### src/rtl/signature_pkg.sv
// Shared MISR definitions: default polynomial/seed, FSM state type and step helpers.
// Used by output_signature and other signature checkers.
package signature_pkg;

  localparam logic [31:0] DEF_POLY   = 32'h04C11DB7;
  localparam logic [31:0] DEF_SEED   = 32'hFFFFFFFF;
  localparam int          MISR_MAX_W = 64;

  typedef enum logic {
    IDLE = 1'b0,
    FOLD = 1'b1
  } sig_state_t;

  function automatic int nchunk(input int in_w, input int chunk_w);
    return (in_w + chunk_w - 1) / chunk_w;
  endfunction

  // One shift/feedback/xor step on the low w bits; callers truncate to w.
  function automatic logic [MISR_MAX_W-1:0] misr_step(
    input logic [MISR_MAX_W-1:0] sig,
    input logic [MISR_MAX_W-1:0] chunk,
    input logic [MISR_MAX_W-1:0] poly,
    input int                    w
  );
    logic fb;
    fb = ((sig >> (w - 1)) & MISR_MAX_W'(1)) != '0;
    return (sig << 1) ^ (fb ? poly : '0) ^ chunk;
  endfunction

endpackage

### src/rtl/output_signature_misr_reg.sv
// W-bit multiple-input signature register with load-seed and step controls.
// Load-seed wins over step; reset also loads the seed.
module misr_reg
  import signature_pkg::*;
#(
  parameter int           W    = 32,
  parameter logic [W-1:0] POLY = W'(DEF_POLY),
  parameter logic [W-1:0] SEED = W'(DEF_SEED)
) (
  input  logic         clk,
  input  logic         rst,
  input  logic         i_load_seed,
  input  logic         i_step,
  input  logic [W-1:0] i_chunk,
  output logic [W-1:0] o_sig
);

  logic [W-1:0] r_sig;
  logic [W-1:0] w_next;

  assign w_next = W'(misr_step(MISR_MAX_W'(r_sig), MISR_MAX_W'(i_chunk),
                               MISR_MAX_W'(POLY), W));

  always_ff @(posedge clk or posedge rst) begin
    if (rst) begin
      r_sig <= SEED;
    end else if (i_load_seed) begin
      r_sig <= SEED;
    end else if (i_step) begin
      r_sig <= w_next;
    end
  end

  assign o_sig = r_sig;

endmodule

### src/rtl/output_signature.sv
// Folds one IN_W-bit vector per handshake into a CHUNK_W-bit MISR, LSB chunk first.
// Optional expected-signature compare is built when OUTPUT_SIGNATURE_COMPARE_EN is defined.
//
// state | meaning
// IDLE  | ready for a vector; signature stable
// FOLD  | folding one chunk of the held vector per cycle
module output_signature
  import signature_pkg::*;
#(
  parameter int                 IN_W    = 1373,
  parameter int                 CHUNK_W = 32,
  parameter logic [CHUNK_W-1:0] POLY    = CHUNK_W'(DEF_POLY),
  parameter logic [CHUNK_W-1:0] SEED    = CHUNK_W'(DEF_SEED)
) (
  input  logic               clk,
  input  logic               rst,
  input  logic               clear,
  input  logic               in_valid,
  output logic               in_ready,
  input  logic [IN_W-1:0]    in_data,
  output logic [CHUNK_W-1:0] sig_out,
  output logic               sig_valid,
  output logic [15:0]        count_out,
  output logic               busy
`ifdef OUTPUT_SIGNATURE_COMPARE_EN
  ,
  input  logic [CHUNK_W-1:0] exp_sig,
  output logic               mismatch
`endif
);

  localparam int NCHUNK = nchunk(IN_W, CHUNK_W);
  localparam int PAD_W  = NCHUNK * CHUNK_W;
  localparam int IDX_W  = (NCHUNK > 1) ? $clog2(NCHUNK) : 1;
  localparam logic [IDX_W-1:0] LAST_IDX = IDX_W'(NCHUNK - 1);

  sig_state_t         r_state;
  logic               r_in_ready;
  logic               r_busy;
  logic               r_sig_valid;
  logic [IDX_W-1:0]   r_idx;
  logic [PAD_W-1:0]   r_hold;
  logic [15:0]        r_count;
  logic [PAD_W-1:0]   w_in_pad;
  logic [CHUNK_W-1:0] w_chunk;
  logic               w_step;

  generate
    if (PAD_W > IN_W) begin : g_pad
      assign w_in_pad = {{(PAD_W - IN_W){1'b0}}, in_data};
    end else begin : g_nopad
      assign w_in_pad = in_data;
    end
  endgenerate

  // The hold register shifts down one chunk per fold, so the current chunk is always at the bottom.
  assign w_chunk = r_hold[CHUNK_W-1:0];
  assign w_step  = (r_state == FOLD);

  always_ff @(posedge clk or posedge rst) begin
    if (rst) begin
      r_state     <= IDLE;
      r_in_ready  <= 1'b1;
      r_busy      <= 1'b0;
      r_sig_valid <= 1'b0;
      r_idx       <= '0;
      r_hold      <= '0;
      r_count     <= '0;
    end else if (clear) begin
      r_state     <= IDLE;
      r_in_ready  <= 1'b1;
      r_busy      <= 1'b0;
      r_sig_valid <= 1'b0;
      r_idx       <= '0;
      r_count     <= '0;
    end else begin
      r_sig_valid <= 1'b0;
      case (r_state)
        IDLE: begin
          if (in_valid) begin
            r_state    <= FOLD;
            r_in_ready <= 1'b0;
            r_busy     <= 1'b1;
            r_idx      <= '0;
            r_hold     <= w_in_pad;
          end
        end
        FOLD: begin
          r_hold <= r_hold >> CHUNK_W;
          if (r_idx == LAST_IDX) begin
            r_state     <= IDLE;
            r_in_ready  <= 1'b1;
            r_busy      <= 1'b0;
            r_sig_valid <= 1'b1;
            r_count     <= r_count + 16'd1;
          end else begin
            r_idx <= r_idx + IDX_W'(1);
          end
        end
        default: r_state <= IDLE;
      endcase
    end
  end

  misr_reg #(
    .W    (CHUNK_W),
    .POLY (POLY),
    .SEED (SEED)
  ) u_misr (
    .clk         (clk),
    .rst         (rst),
    .i_load_seed (clear),
    .i_step      (w_step),
    .i_chunk     (w_chunk),
    .o_sig       (sig_out)
  );

  assign in_ready  = r_in_ready;
  assign busy      = r_busy;
  assign sig_valid = r_sig_valid;
  assign count_out = r_count;

`ifdef OUTPUT_SIGNATURE_COMPARE_EN
  logic r_mismatch;

  always_ff @(posedge clk or posedge rst) begin
    if (rst) begin
      r_mismatch <= 1'b0;
    end else if (clear) begin
      r_mismatch <= 1'b0;
    end else if (r_sig_valid && (sig_out != exp_sig)) begin
      r_mismatch <= 1'b1;
    end
  end

  assign mismatch = r_mismatch;
`endif

endmodule

### config.mk
export PLATFORM = ihp-sg13g2
export DESIGN_NAME = output_signature
export DESIGN_NICKNAME = d
export VERILOG_FILES = /design/src/rtl/signature_pkg.sv /design/src/rtl/output_signature_misr_reg.sv /design/src/rtl/output_signature.sv
export SDC_FILE = /design/constraint.sdc
export NUM_CORES = 2
export LEC_CHECK = 0
export ABC_AREA = 0
export BUFFER_PORTS_ARGS = -buffer_cell sg13g2_buf_2
export CORE_MARGIN = 20
export CORE_UTILIZATION = 40
export CTS_CLUSTER_SIZE = 5
export DETAILED_ROUTE_END_ITERATION = 6
export PLACE_DENSITY = 0.72
export SETUP_SLACK_MARGIN = 0.5
export SYNTH_ARGS = -nofsm -noshare
export SYNTH_HDL_FRONTEND = slang
export SYNTH_SLANG_ARGS = --single-unit
### constraint.sdc
create_clock -name clk -period 33.1 [get_ports clk]
set_clock_uncertainty 0.05 [all_clocks]
set_input_delay 8.275 -clock clk [delete_from_list [all_inputs] [get_ports clk]]
set_output_delay 8.275 -clock clk [all_outputs]
set_load 0.1 [all_outputs]
; Word level (Yosys, flattened, before mapping)
; Cells that the tools add are included.
[totals]
output_inout_bits = 51
word_cells = 52
regBits = 1434
input_bits = 1377
[op_classes]
n_bitwise = 4
n_addsub = 2
n_reduce_logical = 6
muxes = 27
n_eq_ne = 5
[op_table]
columns = op, count
row1 = $pmux W1376 S2, 1
row2 = $mux W1376, 1
row3 = $mux W32, 2
row4 = $xor A32 B32 Y32, 2
row5 = $mux W16, 3
row6 = $mux W27, 1
row7 = $mux W6, 3
row8 = $add A16 B1 Y16 const B, 1
row9 = $mux W1, 12
row10 = $pmux W6 S2, 1
row11 = $reduce_and A2 Y1, 4
row12 = $add A6 B1 Y6 const B, 1
row13 = $eq A6 B6 Y1 const B, 1
row14 = $ne A3 B3 Y1 const B, 2
row15 = $pmux W1 S2, 3
row16 = $reduce_bool A2 Y1, 2
row17 = $ne A3 B2 Y1 const B, 1
row18 = $ne A2 B2 Y1 const B, 1
row19 = $not A1 Y1, 2

; Logic depth before layout (Yosys ltp)
[logic_depth]
word_depth = 5
mapped_depth = 10
mapped_depth_nobuf = 4

; Hierarchy
; From an unflattened synthesis, not the netlist that was laid out.
[hier_totals]
cells_unflattened = 7790
area_unflattened_um2 = 130334.3
[by_module_without_submodules]
columns = mod, seq_area_each_um2, area_each_um2, instances, cells_each
row1 = output_signature, 68535.3, 127008.5, 1, 7605
row2 = misr_reg, 1567.6, 3325.8, 1, 185

; Worst setup path before layout
; Ideal clock, no wire load.
[synth_path]
path_kind = input port to flip-flop
from = input in_valid
to = register r_hold[714]
setup_slack_ns = 23.923
path_buffers = 6
stages = 10
setup_ns = 0.127
required_time_ns = 32.923
t_arrival_ns = 9.000
cell_sequence = buf_2 -> nor2_2 -> or2_1 -> buf_8 -> buf_16 -> buf_16 -> buf_16 -> buf_16 -> nand2_2 -> o21ai_1
[synth_via]
elab_chain_len = 2
[synth_lines]
columns = item, line
row1 = from (decl), output_signature.sv:18  ; input logic in_valid,
row2 = $ne A2 B2 Y1 (no line), -
row3 = $reduce_and A2 Y1 (no line), -
row4 = to (signal assigned), output_signature.sv:85  ; r_hold <= w_in_pad;
row5 = to (signal assigned), output_signature.sv:89  ; r_hold <= r_hold >> CHUNK_W;
row6 = to (decl), output_signature.sv:42  ; logic [PAD_W-1:0] r_hold;
; Every way passes these cells.
; A chain may end at the register's enable or synchronous reset.

==> impl_metrics.json <==
{
  "drive_gt1_frac": 0.192,
  "final_nets": 11480,
  "cts_inserted_buffers": 368,
  "max-cap-violations": 0,
  "slew_viol_final": 0,
  "syn_area_um2": 132000,
  "r2r-start": "r_state$_DFF_PP0_",
  "hp-class": "flip-flop to flip-flop",
  "dr_wl_metal3_um": 175000,
  "design_area_um2": 160000,
  "cts_resized": 0,
  "rr_endpoint": "r_hold[737]$_DFFE_PP0P_",
  "ys_seq_elements": 1431,
  "dp_hpwl_um": 326000,
  "grt_pass1_vias": 65651,
  "detail_route.wirelength_um": 392000,
  "setup_viol_count_final": 0,
  "drc": 0,
  "critical_path.endpoint_type": "async pin",
  "track_usage": 0.128,
  "first_iter_violations": 5185,
  "core_area_um2": 327000,
  "syn_to_final_growth_pct": 21.1,
  "startpoint_type": "input pin",
  "worstHoldPathCells": 2,
  "wire_per_inst_um": 38.6,
  "total_power_mw": 5.75,
  "rows": 151,
  "cts_setup_buffers": 0,
  "initial_core_util": 0.403,
  "p_leak_nw": 11700,
  "pin_count": 1428,
  "die-area_um2": 377000,
  "rr_worst_depth": 16,
  "drtPass1Iterations": 5,
  "wl_metal2_um": 193000,
  "synth_cells": 7815,
  "yosys_warnings": 1,
  "drv_fanout": 1,
  "rsz0062_at_grt": "no",
  "tritoncts": "done",
  "worst_pin_slew_ps": 607,
  "status": "finished, violations left",
  "grt_max_degree": 17,
  "powerDensity_nw_per_um2": 36.0,
  "antenna_found_initial": 1,
  "rrSetupSlack_ps": 29850,
  "wl_metal4_um": 21800,
  "syn_avg_cell_area_um2": 16.9,
  "fin_crit_sh": 0.328,
  "overflow": 0,
  "clk_latency_ps": 470,
  "cp_data_required_time_ps": 33310,
  "finalHoldViolCount": 0,
  "arrival_ps": 11080,
  "cts_buffer_depth": 4,
  "startpoint": "rst",
  "slew-limit-headroom": 0.758,
  "tap_cells": 0,
  "yosysSeqAreaShare": 0.532,
  "vias_per_cell": 6.54,
  "grt_pass1_wl_um": 547000,
  "worstHoldStart": "r_hold[576]$_DFFE_PP0P_",
  "clk_pin_slew_ps": 20,
  "cts-root-buf": "buf_16",
  "synth_fp_nets": 9192,
  "die_w_um": 614,
  "max_freq_mhz": 92.0,
  "place_area_um2": 141000,
  "gp_congestion": 0.674,
  "num_vias": 66264,
  "path_class": "input pin to async pin",
  "portBuffers": 1427,
  "cts.sink_count": 1431,
  "ir_drop_uv": 1000,
  "period_needed_ps": 10870,
  "yosysUniqueCellTypes": 31,
  "htree_levels": 6,
  "ant_nets": 0,
  "min_to": "r_hold[576]$_DFFE_PP0P_",
  "ctsHoldBuffers": 0,
  "die_y_um": 614,
  "violations": "fanout limit",
  "critPathMaxFanout": 8,
  "tns_ps": 0
}
[stage by stage]
| step | hold slack, ps | std cells | worst slack [ps] | utilization |
|---|---|---|---|---|
| detailed placement | 224 | 9733 | 21770 | 0.432 |
| floorplan | 211 | 7815 | 633 | - |
| global placement | 220 | 9733 | 21850 | 0.432 |
| CTS | 230 | 10136 | 22350 | 0.488 |
| finish | 228 | 10137 | 22230 | 0.488 |
| global route | 238 | 10136 | 22150 | 0.488 |
[layout by cell type (no fill, tap or decap), drive strengths merged, types with 15 or more instances in the layout]
master	n
nor2	84
and2	1341
dfrbpq	1431
o21ai	1347
nor3	42
xnor2	15
a22oi	32
xor2	35
nand2	1348
a21oi	1352
buf	2988
inv	75
[sequential cells by signal, indices dropped and copies added, names as in the netlist]
register      flops
r_state           1
sig_valid         1
u_misr.o_sig     32
in_ready          1
r_idx             6
busy              1
count_out        16
r_hold         1373
[synth_stat cells]
master,number,share of area
nand4_1,4,0.00033
nor2_1,83,0.0046
xnor2_1,15,0.0017
xor2_1,35,0.0039
or3_1,3,0.00029
inv_1,74,0.0031
and2_1,1341,0.092
nand3b_1,4,0.00039
nor4_2,4,0.00066
buf_1,39,0.0021
buf_2,257,0.018
nand3_1,2,0.00014
nor2b_1,10,0.00069
or4_1,1,0.00011
nor3_2,3,0.00037
dfrbpq_1,1431,0.53
o21ai_1,1347,0.093
a21oi_1,1352,0.093
nand2b_2,1,0.00011
a22oi_1,32,0.0026
nand2b_1,2,0.00014
and3_1,2,0.00019
buf_8,327,0.059
buf_16,25,0.0086
or2_1,3,0.00021
nand2_1,1238,0.068
nor3_1,39,0.0027
nor2_2,1,0.000083
mux2_1,10,0.0014
buf_4,20,0.0022
nand2_2,110,0.0091
[report_power, final]
group	switching [mW]	internal [mW]
sequential	0.104	2.67
clock	0.695	1.76
combinational	0.319	0.193
[how the worst max path moves through the flow]
stage | end | slack (ps) | cells past startpoint
2_1_floorplan | busy$_DFFE_PP0P_ | 630 | 1
3_3_place_gp | r_hold[624]$_DFFE_PP0P_ | 21850 | 12
3_5_place_dp | r_hold[625]$_DFFE_PP0P_ | 21770 | 12
4_1_cts | r_hold[627]$_DFFE_PP0P_ | 22350 | 12
5_1_grt | r_hold[627]$_DFFE_PP0P_ | 22150 | 12
6_report | r_hold[627]$_DFFE_PP0P_ | 22230 | 12
[metal layers]
layer	track usage	part of all wire
Metal3	0.206	0.45
Metal4	0.00475	0.056
Metal2	0.309	0.49
Metal5	0.00149	0.0049
[critical path, cell delays in order]
cell and delay [ps]:
buf_2 60, inv_1 220, buf_1 270, buf_1 260, buf_1 250, buf_1 280
buf_1 290, buf_1 220, buf_1 230, buf_1 240, buf_1 230, buf_1 270
[cells by family after synthesis]
| group | share of synthesized area |
|---|---|
| AO/OA/AOI/OAI | 0.188 |
| XOR/XNOR | 0.00551 |
| buffers and inverters | 0.0922 |
| flip-flops | 0.532 |
| multiplexers | 0.00138 |
| AND/OR/NAND/NOR | 0.181 |
[cell type report]
cell class	instances	area, um2
timing repair buffer	2586	21400
sequential	1431	70100
inverter	74	403
multi-input combinational	5642	49500
clock inverter	1	5.44
fill	18509	168000
clock buffer	402	18200
antenna	1	5.44
(Power assumes the default switching activity.)
